**config.mk**
```make
export PLATFORM = ihp-sg13g2
export DESIGN_NAME = word_assembler
export DESIGN_NICKNAME = d
export VERILOG_FILES = /design/src/rtl/word_assembler.sv
export SDC_FILE = /design/constraint.sdc
export NUM_CORES = 1
export LEC_CHECK = 0
export BUFFER_PORTS_ARGS = -buffer_cell sg13g2_buf_2
export CORE_MARGIN = 20
export CORE_UTILIZATION = 55
export DETAILED_ROUTE_END_ITERATION = 16
export PLACE_DENSITY_LB_ADDON = 0.3
export SLEW_MARGIN = 20
export SYNTH_ARGS = -nofsm -noshare
export SYNTH_HDL_FRONTEND = slang
export SYNTH_SLANG_ARGS = --single-unit
```
**constraint.sdc**
```tcl
create_clock -name i_clk -period 4.8 [get_ports i_clk]
set_clock_uncertainty 0.05 [all_clocks]
set_input_delay 0.24 -clock i_clk [delete_from_list [all_inputs] [get_ports i_clk]]
set_output_delay 0.24 -clock i_clk [all_outputs]
set_load 0.02 [all_outputs]
```
**src/rtl/word_assembler.sv**
```systemverilog
// Groups tokenizer characters into whitespace-separated words of up to MAX_WORD bytes.
// Each character costs a request cycle and a capture cycle. While a word waits for its ack, no more characters are pulled.
module word_assembler #(
    parameter  int MAX_WORD = 16,
    localparam int WIDTH    = 8,
    localparam int LEN_BITS = $clog2(MAX_WORD + 1)
) (
    input  logic                      i_clk,
    input  logic                      i_rst,
    input  logic                      i_en,
    input  logic [WIDTH-1:0]          i_data,
    input  logic                      i_data_ready,
    input  logic                      i_wc,
    input  logic                      i_eol,
    output logic                      o_next,
    output logic [WIDTH*MAX_WORD-1:0] o_word,
    output logic [LEN_BITS-1:0]       o_word_len,
    output logic                      o_word_eol,
    output logic                      o_word_trunc,
    output logic                      o_word_valid,
    input  logic                      i_word_ack
);

    typedef enum logic [1:0] {IDLE, REQ, CAPTURE, EMIT} state_t;

    localparam logic [LEN_BITS-1:0] MAX_LEN = LEN_BITS'(MAX_WORD);

    state_t                      state, state_nxt;
    logic [WIDTH*MAX_WORD-1:0]   word_buf;
    logic [LEN_BITS-1:0]         count;
    logic                        trunc;
    logic                        eol_q;
    logic                        eol_sent;

    logic store, drop, emit, emit_eol, set_sent, clr_sent, clr_word;

    always_comb begin
        state_nxt = state;
        store     = 1'b0;
        drop      = 1'b0;
        emit      = 1'b0;
        emit_eol  = 1'b0;
        set_sent  = 1'b0;
        clr_sent  = 1'b0;
        clr_word  = 1'b0;
        case (state)
            IDLE: begin
                if (i_data_ready) begin
                    clr_sent  = 1'b1;
                    state_nxt = REQ;
                end
            end
            REQ: begin
                if (i_data_ready) begin
                    state_nxt = CAPTURE;
                end else if (count != '0 || !eol_sent) begin
                    // Line ran dry: close it exactly once, either with the pending word or a len-0 marker.
                    emit      = 1'b1;
                    emit_eol  = 1'b1;
                    set_sent  = 1'b1;
                    state_nxt = EMIT;
                end else begin
                    state_nxt = IDLE;
                end
            end
            CAPTURE: begin
                if (i_eol) begin
                    emit      = 1'b1;
                    emit_eol  = 1'b1;
                    set_sent  = 1'b1;
                    state_nxt = EMIT;
                end else if (i_wc) begin
                    if (count != '0) begin
                        emit      = 1'b1;
                        state_nxt = EMIT;
                    end else begin
                        state_nxt = REQ;
                    end
                end else begin
                    if (count < MAX_LEN) store = 1'b1;
                    else                 drop  = 1'b1;
                    state_nxt = REQ;
                end
            end
            EMIT: begin
                if (i_word_ack) begin
                    clr_word  = 1'b1;
                    state_nxt = REQ;
                end
            end
            default: state_nxt = IDLE;
        endcase
    end

    always_ff @(posedge i_clk or posedge i_rst) begin
        if (i_rst) begin
            state    <= IDLE;
            word_buf <= '0;
            count    <= '0;
            trunc    <= 1'b0;
            eol_q    <= 1'b0;
            eol_sent <= 1'b0;
        end else if (i_en) begin
            state <= state_nxt;
            if (store) begin
                for (int k = 0; k < MAX_WORD; k++) begin
                    if (count == LEN_BITS'(k)) word_buf[k*WIDTH +: WIDTH] <= i_data;
                end
                count <= count + 1'b1;
            end
            if (drop)     trunc    <= 1'b1;
            if (emit)     eol_q    <= emit_eol;
            if (set_sent) eol_sent <= 1'b1;
            if (clr_sent) eol_sent <= 1'b0;
            if (clr_word) begin
                word_buf <= '0;
                count    <= '0;
                trunc    <= 1'b0;
            end
        end
    end

    assign o_next       = (state == REQ) && i_data_ready && i_en;
    assign o_word       = word_buf;
    assign o_word_len   = count;
    assign o_word_eol   = eol_q;
    assign o_word_trunc = trunc;
    assign o_word_valid = (state == EMIT);

endmodule

```
* Yosys cells after proc, flatten, opt, wreduce, memory -nomap -nowiden
Index checks and enable logic that the tools add are counted.
** Storage, ports and cells
- Flip-flop bits (word level) :: 138
- Output and inout port bits :: 137
** Cells by class
- Add/subtract/negate cells :: 1
- Order comparisons :: 1
- Eq/ne operators :: 20
- Multiplexer cells :: 52
- Reduce and logical (&&, ||, !) cells :: 47
** Operators with widths (count)
- 2-to-1 mux 128 bit :: 2
- 2-to-1 mux 8 bit :: 16
- AND reduction 3 bit :: 17
- == test 5 x 4 -> 1 bit (second input constant) :: 8
- nonzero test 2 bit :: 19
- 2-to-1 mux 1 bit :: 22
- == test 5 x 3 -> 1 bit (second input constant) :: 4
- 2-to-1 mux 2 bit :: 7
- == test 5 x 2 -> 1 bit (second input constant) :: 2
- 2-to-1 mux 5 bit :: 2
- case mux 2 bit (4 select lines) :: 1
- AND reduction 2 bit :: 4
- adder 5 x 1 -> 5 bit (second input constant) :: 1
- == test 5 x 1 -> 1 bit (second input constant) :: 1
- zero test 5 bit :: 1
- less-than comparator 5 bit (second input constant) :: 1
- nonzero test 5 bit :: 1
- == test 2 bit (second input constant) :: 2
- case mux 1 bit (2 select lines) :: 2
- == test 2 x 1 -> 1 bit (second input constant) :: 1
- logical AND 1 bit :: 2
- zero test 2 bit :: 1
- != test 2 x 1 -> 1 bit (second input constant) :: 1
- != test 2 bit (second input constant) :: 1
- other kinds (2) :: 2

* Depth between registers and ports, before layout
Gate-level depths: netlist (run 1).
- Word-level depth :: 7
- Gate-level depth with buffers :: 8
- Depth with buffers taken out :: 4

* Least setup slack after synthesis (run 1)
OpenSTA, ideal clock, no wires.
- Path kind :: flip-flop to flip-flop
- Start :: reg count[4], in the netlist o_word_len[4]
- End :: reg word_buf[10], in the netlist o_word[10]
- Library setup time :: 0.122 ns
- Data arrival time :: 1.137 ns
- Data required time :: 4.628 ns
- Path slack :: 3.491 ns
- Cell stages (with the launch flop) :: 9
- Path buffers :: 4
- Period minus slack after synthesis :: 1.309 ns
- Cells stage by stage :: dfrbpq_1 buf_4 nand2b_2 or3_1 buf_4 buf_16 a22oi_1 buf_8 mux2_1
** On the way
- Word-level cells in the longest chain between the ends :: 7
** RTL lines
- start, declared :: RTL line 30 : logic [LEN_BITS-1:0] count;
- start signal, assigned :: RTL line 109 : count <= count + 1'b1;
- less-than comparator 5 bit :: RTL line 80 : if (count < MAX_LEN) store = 1'b1;
- 2-to-1 mux 1 bit :: RTL line 80
- 2-to-1 mux 1 bit :: RTL line 72 : end else if (i_wc) begin
- 2-to-1 mux 1 bit :: RTL line 67 : if (i_eol) begin
- 2-to-1 mux 1 bit :: RTL line 46 : case (state)
- nonzero test 2 bit (no line)
- AND reduction 3 bit (no line) *
- end signal, assigned by index :: RTL line 107 : if (count == LEN_BITS'(k)) word_buf[k*WIDTH +: WIDTH] <= i_data;
- end, declared :: RTL line 29 : logic [WIDTH*MAX_WORD-1:0] word_buf;
Mark *: on every way between the ends. The rest lies on a longest branch, timed or not.
A chain may end at the register's enable or synchronous reset.

* Final worst setup path (run 1)
- Start :: reg state[1]
- End :: reg word_buf[42], in the netlist o_word[42]
** On the way
- Word-level cells in the longest chain between the ends :: 4
** RTL lines
- start, declared :: RTL line 28 : state_t state, state_nxt;
- start signal, assigned :: RTL line 104 : state <= state_nxt;
- == test 2 bit :: RTL line 46
- 2-to-1 mux 1 bit :: RTL line 46
- nonzero test 2 bit (no line)
- AND reduction 3 bit (no line)
Several ways; a longest one is shown, not always the timed one.

==> qor.txt, run 1 <==
Critical-path cell list: buf_1, and2_1, nand2_2, buf_1, and2_1, buf_1, buf_1, mux2_1
Post-layout min period: 1.73 ns
Row cnt: 37
# clock sinks: 138
Synth area leaders: dfrbpq_1 59%, mux2_1 20%, and2_1 5.9%
Outcome: complete, but fails checks
RePlAce Congestion: 0.538
Seq pwr share: 48.3%
Register area share after synthesis: 59.4%
Worst-Margin Slew: 0.721 ns
Nets: 710
Critical Path End Type: flop
CP Class: flop to flop
Pin count of the biggest net entering global routing: 17
CP max-delay cell: buf_1
Power Internal: 3.35 mW
Synthesized Nets: 503
CTS H-tree depth: 5
Crit path arrival time: 1.92 ns
# placed instances: 644
Worst-path fanout max: 8
Final Hold Vio Count: 0
Ys Warns: 1
Req. time, crit path: 4.99 ns
Fmax: 0.577 GHz
Grt ovf: 0
Initial drt markers: 207
Clock Latency Late Sink: 0.36 ns
Initial antenna violation count: 0
Vias per cell: 6.20
Synth Instances: 488
Final Slew Violations: 0
Layout cell share with drive strength beyond 1: 29.7%
Vias: 4362
Max-fanout violation count: 1
CTS resizes: 0
Final WL: 24.8 mm
Post-synth top area cell: dfrbpq_1
Vias in the first global route: 4728
Post-synthesis register bit count: 138
Max cap viols: 0
First-pass GRT wire length: 36.8 mm
Violated checks: fanout limit
CTS tree: done
Setup TNS: 0 ns
I/O Buffers: 151
P&R area growth vs syn: 23.3%
Final setup fails: 0
Root buffer cell: buf_8
Crit path top cell by count: buf_1
Switching Fraction: 23.4%
VDD IR-drop max: 2.37 mV
Drc violations: 0
CP delay by family, top: buffers and inverters
Switching power total: 1.03 mW
RSZ-0062 raised after global routing: no
Combinational Power Share: 19.4%
Antenna-violating nets left: 0
Worst hold path class: primary input to flop
Worst setup SP type: flop
Clock Power Share: 32.3%
Antenna diodes: 0
Syn Area/Cell: 23.3 um^2
Top-Level Pins: 152
Max-slew headroom: 71.3%
Core area: 20100 um^2
Tap Cells: 0
Fin crit share: 36.1%
Gr usage total: 9.83%
Setup Buffers After CTS: 0
Wire length per cell: 35.2 um
Slowest Stage Delay on Critical Path: 0.26 ns
Die area: 33800 um^2
Die Y: 184 um
Clock Tree Buf Depth: 3
Hold buffers post-CTS: 0
Initial Util: 56.7%
Post-synthesis cell type count: 33
Final cell count without fillers: 703
Pwr Density: 312 nW/um^2
Top-area cell type share of the netlist area: 59.4%
Clk pin slew, worst setup/hold paths: 0.03 ns
Critical path buffers and inverters: 4
Die width: 184 um
HPWL after DPL: 17.9 mm
Netlist Area Pre-Place: 11400 um^2
Leak pwr: 497 nW
Drt first pass iters: 4
Number of CTS-inserted buffers: 49
worst min-delay path: cells and delay by family:
family	cells	cell delay, ns
buffers and inverters	1	0.09
AO/OA/AOI/OAI	2	0.09
cells in the final DEF, fill, tap and decap left out, drive strengths merged:
master  instances
a21o            2
a21oi           4
a221oi          1
a22oi          10
and2           74
and3            1
buf           259
dfrbpq        138
inv            21
mux2          128
nand2          13
nand2b          4
nand3           7
nand3b          4
nand4           4
nor2            5
nor2b           5
nor3            8
nor4            2
o21ai           9
or2             1
or3             1
xnor2           1
xor2            1
power groups by stage:
stage	clock network [mW]	logic, mW	registers [mW]
3_5_place_dp	0	0.859	2.12
4_1_cts	1.42	0.862	2.11
2_1_floorplan	0	0.385	2.26
5_1_grt	1.48	0.915	2.13
3_3_place_gp	0	0.837	2.12
6_report	1.41	0.850	2.11
cells in the mapped netlist (all sizes together):
master	count
a21o	2
a21oi	4
a221oi	1
a22oi	10
and2	74
and3	1
buf	54
dfrbpq	138
inv	11
mux2	128
nand2	13
nand2b	4
nand3	7
nand3b	4
nand4	4
nor2	5
nor2b	5
nor3	8
nor4	2
o21ai	9
or2	1
or3	1
xnor2	1
xor2	1
routing by layer:
metal	GRT usage, %	vias to the layer above	wire [um]
Metal2	24.9	2124	13400
Metal3	15.4	44	11000
Metal5	0	-	13
Metal4	0.121	5	309
Metal1	-	2189	-
through the flow:
stage | util, % | hold slack [ns] | setup slack [ns] | cell area (um^2) | power [mW]
2_1_floorplan | - | 0.253 | 1.95 | 11400 | 2.65
3_3_place_gp | 62.1 | 0.258 | 3.04 | 12500 | 2.96
3_5_place_dp | 62.1 | 0.261 | 2.98 | 12500 | 2.98
4_1_cts | 69.9 | 0.0311 | 3.06 | 14000 | 4.39
5_1_grt | 69.9 | 0.0515 | 2.92 | 14000 | 4.53
6_report | 69.9 | 0.0518 | 3.07 | 14000 | 4.38
state kept, by name (all words and copies together) (netlist names):
name	flops
eol_sent	1
o_word	128
o_word_eol	1
o_word_len	5
o_word_trunc	1
state	2
cell type report:
cell class / instances / area [um^2]
Sequential cell: 138 / 6760
Fill cell: 866 / 6050
Multi-Input combinational cell: 285 / 3850
Timing Repair Buffer: 210 / 1800
Clock buffer: 49 / 1500
Inverter: 11 / 59.9
Clock inverter: 10 / 54.4
logic make-up (layout without fill, tap and decap cells):
family,after synthesis,in the layout,synth area share [%]
flip-flops,138,138,59.4
AND/OR/NAND/NOR,129,129,10.8
multiplexers,128,128,20.4
buffers and inverters,65,280,6.76
AO/OA/AOI/OAI,26,26,2.34
XOR/XNOR,2,2,0.255
worst paths after layout:
path,endpoint,slack (ns),depth (start not counted),startpoint
max,o_word[42]$_DFFE_PP0P_,3.07,8,state[1]$_DFFE_PP0P_
min,state[0]$_DFFE_PP0P_,0.05,3,i_en
max reg2reg,o_word[42]$_DFFE_PP0P_,3.07,8,state[1]$_DFFE_PP0P_
min reg2reg,o_word[18]$_DFFE_PP0P_,0.26,1,o_word[18]$_DFFE_PP0P_
max in group asynchronous,o_word[111]$_DFFE_PP0P_,3.49,6,i_rst
min in group asynchronous,o_word[118]$_DFFE_PP0P_,0.16,2,i_rst
Power figures use the tool's default switching activity.
==> run 2: changes to the inputs <==
--- a/config.mk
+++ b/config.mk
@@ -7,7 +7,7 @@
 export LEC_CHECK = 0
 export BUFFER_PORTS_ARGS = -buffer_cell sg13g2_buf_2
 export CORE_MARGIN = 20
-export CORE_UTILIZATION = 55
+export CORE_UTILIZATION = 49
 export DETAILED_ROUTE_END_ITERATION = 16
 export PLACE_DENSITY_LB_ADDON = 0.3
 export SLEW_MARGIN = 20
==> constraint.sdc (replaced) <==
create_clock -name i_clk -period 1.5 [get_ports i_clk]
set_clock_uncertainty 0.05 [all_clocks]
set_input_delay 0.075 -clock i_clk [delete_from_list [all_inputs] [get_ports i_clk]]
set_output_delay 0.075 -clock i_clk [all_outputs]
set_load 0.02 [all_outputs]
==> run 2 against run 1 <==
The flow still finishes with violations (fanout limit); global-route usage is 0.96 points lower; via count increased by 0.21%; total power grew to 3.2 times the previous value; cell area rose by 2.4%; clock-buffer cell count unchanged; fmax grew 22%; critical path depth is 2 lower; final cell count grew 4.0%.
==> qor.txt, run 2 (same netlist as run 1, synthesis figures left out) <==
# placed instances: 664 (+3.1%)
Initial Util: 50.7% (-6.0 points)
Reg-to-Reg Start: state[0]$_DFFE_PP0P_
Clk pin slew, worst setup/hold paths: 0.03 ns (about the same)
Row cnt: 39 (+5.4%)
Hold Crit Depth: 5 (+2)
Worst hold path class: primary input to flop
Design area: 14400 um^2 (+2.4%)
Fmax: 0.706 GHz (+22%)
Clock Latency Late Sink: 0.36 ns (about the same)
Final cell count without fillers: 731 (+4.0%)
Critical path buffers and inverters: 2 (-2)
Final setup fails: 0 (unchanged)
Layout cell share with drive strength beyond 1: 31.7% (+2.0 points)
Initial antenna violation count: 0 (unchanged)
CP max-delay cell: buf_1
Max cap viols: 0 (unchanged)
Worst-path fanout max: 8 (unchanged)
Drt first pass iters: 4 (unchanged)
Crit path top cell by count: buf_1
Worst hold slack: 0.0395 ns (-0.0123 ns)
Max FFs per register: 128 (unchanged)
I/O Buffers: 151 (unchanged)
Slowest Stage Delay on Critical Path: 0.22 ns (-0.04 ns)
Number of CTS-inserted buffers: 49 (unchanged)
Antenna-violating nets left: 0 (unchanged)
Initial drt markers: 173 (-16%)
Placed Area: 12700 um^2 (+1.7%)
Pwr Density: 978 nW/um^2 (+210%)
Hold Path End: o_word_eol$_DFFE_PP0P_
Grt ovf: 0 (unchanged)
Clock Tree Buf Depth: 3 (unchanged)
RePlAce Congestion: 0.541 (+0.58%)
Vias in the first global route: 4698 (-0.63%)
CTS H-tree depth: 5 (unchanged)
Wire length per cell: 33.4 um (-5.3%)
CP Class: flop to flop
Root buffer cell: buf_8
# clock sinks: 138 (unchanged)
Req. time, crit path: 1.70 ns (-3.29 ns)
Vias: 4371 (+0.21%)
Most common cell after layout, fill and taps aside: buf_2
First-pass GRT wire length: 36.2 mm (-1.4%)
Post-layout min period: 1.42 ns (-0.317 ns)
Drc violations: 0 (unchanged)
Die width: 192 um (+4.7%)
Die Y: 192 um (+4.7%)
Gr usage total: 8.86% (-0.96 points)
Core area: 22400 um^2 (+12%)
Top-Level Pins: 152 (unchanged)
Leak pwr: 629 nW (+27%)
Worst reg2reg path depth: 6 (-2)
Leading cell types in the layout, fill and taps excluded: 167 x buf_2, 138 x dfrbpq_1, 128 x mux2_1
Max-slew headroom: 88.8% (+18 points)
Crit path arrival time: 1.61 ns (-0.31 ns)
HP Start: i_wc
Worst-Margin Slew: 0.281 ns (-0.439 ns)
CTS tree: done
VDD IR-drop max: 13.5 mV (+470%)
Max-fanout violation count: 1 (unchanged)
Critical-path cell list: nand2b_2, or3_1, buf_1, a22oi_1, buf_1, mux2_1
R2R Setup Slk: 0.08 ns (-2.98 ns)
Reg-to-reg endpoint: o_word[82]$_DFFE_PP0P_
Final Slew Violations: 0 (unchanged)
Setup TNS: 0 ns (unchanged)
CP delay by family, top: buffers and inverters
HPWL after DPL: 18.5 mm (+3.2%)
Antenna diodes: 0 (unchanged)
Tap Cells: 0 (unchanged)
Violated checks: fanout limit
Fin crit share: 94.5% (+58 points)
Outcome: complete, but fails checks
Vias per cell: 5.98 (-3.6%)
RSZ-0062 raised after global routing: no
Pin count of the biggest net entering global routing: 17 (unchanged)
P&R area growth vs syn: 26.2%
Critical Path End Type: flop
Worst setup SP type: flop
Nets: 738 (+3.9%)
Final WL: 24.4 mm (-1.5%)
Final Hold Vio Count: 0 (unchanged)
Die area: 37000 um^2 (+9.5%)
run 2: worst reg2reg max path, stage by stage (launching register included):
cell and delay [ns]:
dfrbpq_1 0.19, nand2b_2 0.16, or3_1 0.21, buf_1 0.16, a22oi_1 0.10, buf_1 0.22
mux2_1 0.22
run 2: worst max-delay path by stage:
stage                              start                      to  depth (start not counted)
2_1_floorplan  o_word_len[4]$_DFFE_PP0P_  o_word[10]$_DFFE_PP0P_                          8
3_3_place_gp   o_word_len[0]$_DFFE_PP0P_  o_word[31]$_DFFE_PP0P_                          4
3_5_place_dp        state[0]$_DFFE_PP0P_   o_word[9]$_DFFE_PP0P_                          6
4_1_cts        o_word_len[4]$_DFFE_PP0P_    state[1]$_DFFE_PP0P_                          6
5_1_grt        o_word_len[0]$_DFFE_PP0P_  o_word[29]$_DFFE_PP0P_                          4
6_report            state[0]$_DFFE_PP0P_  o_word[82]$_DFFE_PP0P_                          6
run 2: layout make-up:
type                    instances  area, um^2
clock inverters                10        54.4
inverters                      11        65.3
flip-flops and latches        138        6760
repair buffers                238        2120
multi-input cells             285        3850
clock buffers                  49        1500
fillers                      1049        8080
run 2: power by group:
| group | total, mW | internal, mW | switching, mW |
|---|---|---|---|
| Clock | 4.49 | 3.18 | 1.31 |
| Sequential | 6.75 | 6.36 | 0.389 |
| Combinational | 2.80 | 1.26 | 1.53 |
| Total | 14.0 | 10.8 | 3.24 |
run 2: layer usage:
metal / wire (um) / up-vias / GRT usage [%]
Metal2: 13200 / 2086 / 22.2
Metal1: - / 2240 / -
Metal4: 250 / 0 / 0.0122
Metal5: 0 / - / 0
Metal3: 11000 / 45 / 14.2
run 2: timing repair:
item / in CTS / in global routing
setup buffers: 0 / 2
setup endpoints to repair: 0 / 2
gates resized for setup: 0 / 1
endpoints found under the hold margin: 6 / 0
hold buffers: 6 / 0
run 2: per-stage QoR:
stage	util (%)	setup slack, ns	power (mW)
after global routing	64.0	0.00199	14.6
after detailed placement	56.5	0.0927	9.56
after CTS	63.9	0.0204	14.1
after floorplan	-	0.191	8.44
final	64.0	0.0832	14.0
after global placement	56.5	0.128	9.48
==> run 3: changes to the inputs <==
--- a/config.mk
+++ b/config.mk
@@ -9,7 +9,7 @@
 export CORE_MARGIN = 20
 export CORE_UTILIZATION = 49
 export DETAILED_ROUTE_END_ITERATION = 16
-export PLACE_DENSITY_LB_ADDON = 0.3
+export PLACE_DENSITY = 0.78
 export SLEW_MARGIN = 20
 export SYNTH_ARGS = -nofsm -noshare
 export SYNTH_HDL_FRONTEND = slang
==> run 3 against run 2 <==
The run still ends with fanout limit unresolved; sequential share of layout area shrank 0.35 points; sequential power is essentially flat; register-to-register slack lost 0.04 ns; cell area grew 0.76%; fmax shrank 2.6%; routed wire length grew 4.6%; first-iteration DRC count grew 66%; non-clock buffer count grew 7; global-route usage grew 0.39 points; die area is the same; final cell count grew 0.96%; utilization grew 0.49 points.
==> qor.txt, run 3 (same netlist as run 1, synthesis figures left out) <==
Critical-path cell list: buf_2, nor2_1, o21ai_1, dlygate4sd3_1, o21ai_1, dlygate4sd3_1
Antenna-violating nets left: 0 (unchanged)
Top-Level Pins: 152 (unchanged)
Die width: 192 um (unchanged)
Initial drt markers: 288 (+66%)
Root buffer cell: buf_8
Critical Path End Type: flop
Leading cell types in the layout, fill and taps excluded: 166 x buf_2, 138 x dfrbpq_1, 128 x mux2_1
Worst hold path class: primary input to flop
Post-route core utilization: 64.5% (+0.49 points)
Switching Fraction: 23.4% (+0.37 points)
Initial antenna violation count: 0 (unchanged)
Tap Cells: 0 (unchanged)
Drt first pass iters: 4 (unchanged)
Antenna diodes: 0 (unchanged)
Crit path arrival time: 1.65 ns (+0.04 ns)
Vias per cell: 6.17 (+3.1%)
Most common cell after layout, fill and taps aside: buf_2
Clock Power Share: 32.0% (about the same)
Pwr Density: 977 nW/um^2 (-0.12%)
Seq pwr share: 47.8% (-0.3 points)
Final Hold Vio Count: 0 (unchanged)
Worst-path fanout max: 8 (unchanged)
Max cap viols: 0 (unchanged)
Worst-Margin Slew: 0.303 ns (+0.0218 ns)
CP max-delay cell: dlygate4sd3_1
Area of the multi-input gates: 3860 um^2 (+0.14%)
Setup TNS: 0 ns (unchanged)
Core area: 22400 um^2 (unchanged)
Clock Tree Buf Depth: 3 (unchanged)
Violated checks: fanout limit
Combinational Power Share: 20.2% (+0.3 points)
Row cnt: 39 (unchanged)
First-pass GRT wire length: 37.5 mm (+3.5%)
CTS tree: done
P&R area growth vs syn: 27.1%
Metal3 WL: 10.8 mm (-1.9%)
Uppermost routed layer: Metal5
Drc violations: 0 (unchanged)
Metal4 WL: 887 um (+250%)
RSZ-0062 raised after global routing: no
CP Class: flop to flop
Die area: 37000 um^2 (unchanged)
Pin count of the biggest net entering global routing: 17 (unchanged)
Vias: 4551 (+4.1%)
Number of CTS-inserted buffers: 49 (unchanged)
Slowest Stage Delay on Critical Path: 0.40 ns (+0.18 ns)
Initial Util: 50.7% (unchanged)
Max FFs per register: 128 (unchanged)
Power Internal: 10.8 mW (+0.15%)
Fmax: 0.687 GHz (-2.6%)
CTS H-tree depth: 5 (unchanged)
Gr usage total: 9.26% (+0.39 points)
Nets: 745 (+0.95%)
Clk pin slew, worst setup/hold paths: 0.03 ns (about the same)
# clock sinks: 138 (unchanged)
Layout cell share with drive strength beyond 1: 31.6% (-0.17 points)
Req. time, crit path: 1.70 ns (about the same)
Switching power total: 3.31 mW (+2.2%)
Outcome: complete, but fails checks
Wire length per cell: 34.6 um (+3.7%)
Clock Latency Late Sink: 0.37 ns (about the same)
Post-layout min period: 1.45 ns (+0.0380 ns)
HPWL after DPL: 18.8 mm (+1.8%)
Die Y: 192 um (unchanged)
Final setup fails: 0 (unchanged)
Worst setup SP type: flop
Max-fanout violation count: 1 (unchanged)
Max-slew headroom: 87.9% (-0.87 points)
VDD IR-drop max: 26.1 mV (+93%)
Reg area: 6760 um^2 (unchanged)
Fin crit share: 97.0% (+2.5 points)
Leak pwr: 625 nW (-0.54%)
I/O Buffers: 151 (unchanged)
Worst hold slack: 0.0494 ns (+0.00992 ns)
RePlAce Congestion: 0.520 (-3.8%)
Filler Cell Count: 1040 (-0.86%)
Grt ovf: 0 (unchanged)
Final WL: 25.5 mm (+4.6%)
Vias in the first global route: 4795 (+2.1%)
Final Slew Violations: 0 (unchanged)
Metal2 WL: 13.8 mm (+5.1%)
run 3: final cells by class:
class | count | area share, %
Multi-Input combinational cell | 285 | 26.7
Timing Repair Buffer | 245 | 15.4
Clock buffer | 49 | 10.4
Clock inverter | 10 | 0.376
Inverter | 11 | 0.452
Sequential cell | 138 | 46.7
run 3: worst paths after layout:
kind,start,endpoint,slack [ns],cells past startpoint
worst max-delay path,state[0]$_DFFE_PP0P_,state[0]$_DFFE_PP0P_,0.05,6
worst min-delay path,i_wc,o_word_len[1]$_DFFE_PP0P_,0.05,5
worst max register to register,state[0]$_DFFE_PP0P_,state[0]$_DFFE_PP0P_,0.05,6
worst min register to register,o_word[32]$_DFFE_PP0P_,o_word[32]$_DFFE_PP0P_,0.26,1
max in group asynchronous,i_rst,o_word[62]$_DFFE_PP0P_,0.57,5
min in group asynchronous,i_rst,eol_sent$_DFFE_PP0P_,0.30,3
run 3: layer usage:
metal / GRT usage, % / up-vias
Metal5: 0 / -
Metal4: 0.158 / 2
Metal3: 13.8 / 132
Metal2: 24.3 / 2167
Metal1: - / 2250
run 3: repair_timing:
action,CTS,global route
setup endpoints to repair,0,28
setup buffers,0,2
resized for setup,0,5
hold buffers,12,0
endpoints found under the hold margin,11,0
run 3: critical path: cells and delay by family, from the launching register on:
kind	cells	cell delay, ns
AND/OR/NAND/NOR	1	0.05
flip-flops	1	0.19
AO/OA/AOI/OAI	2	0.13
buffers and inverters	3	0.91
run 3: power by group through the flow:
stage               Sequential, mW  Clock, mW  Combinational [mW]
floorplan                     7.21          0                1.23
detailed placement            6.79          0                2.78
global route                  6.84       4.73                3.06
finish                        6.75       4.52                2.85
global placement              6.77          0                2.73
CTS                           6.76       4.55                2.86
run 3: stage by stage:
stage	setup WS (ns)	power [mW]	cell area, um^2	cells
after floorplan	0.191	8.44	11400	488
after global placement	0.133	9.50	12700	665
after detailed placement	0.0781	9.57	12700	665
after CTS	0.00841	14.2	14400	736
after global routing	0.00590	14.6	14500	738
final	0.0452	14.1	14500	738
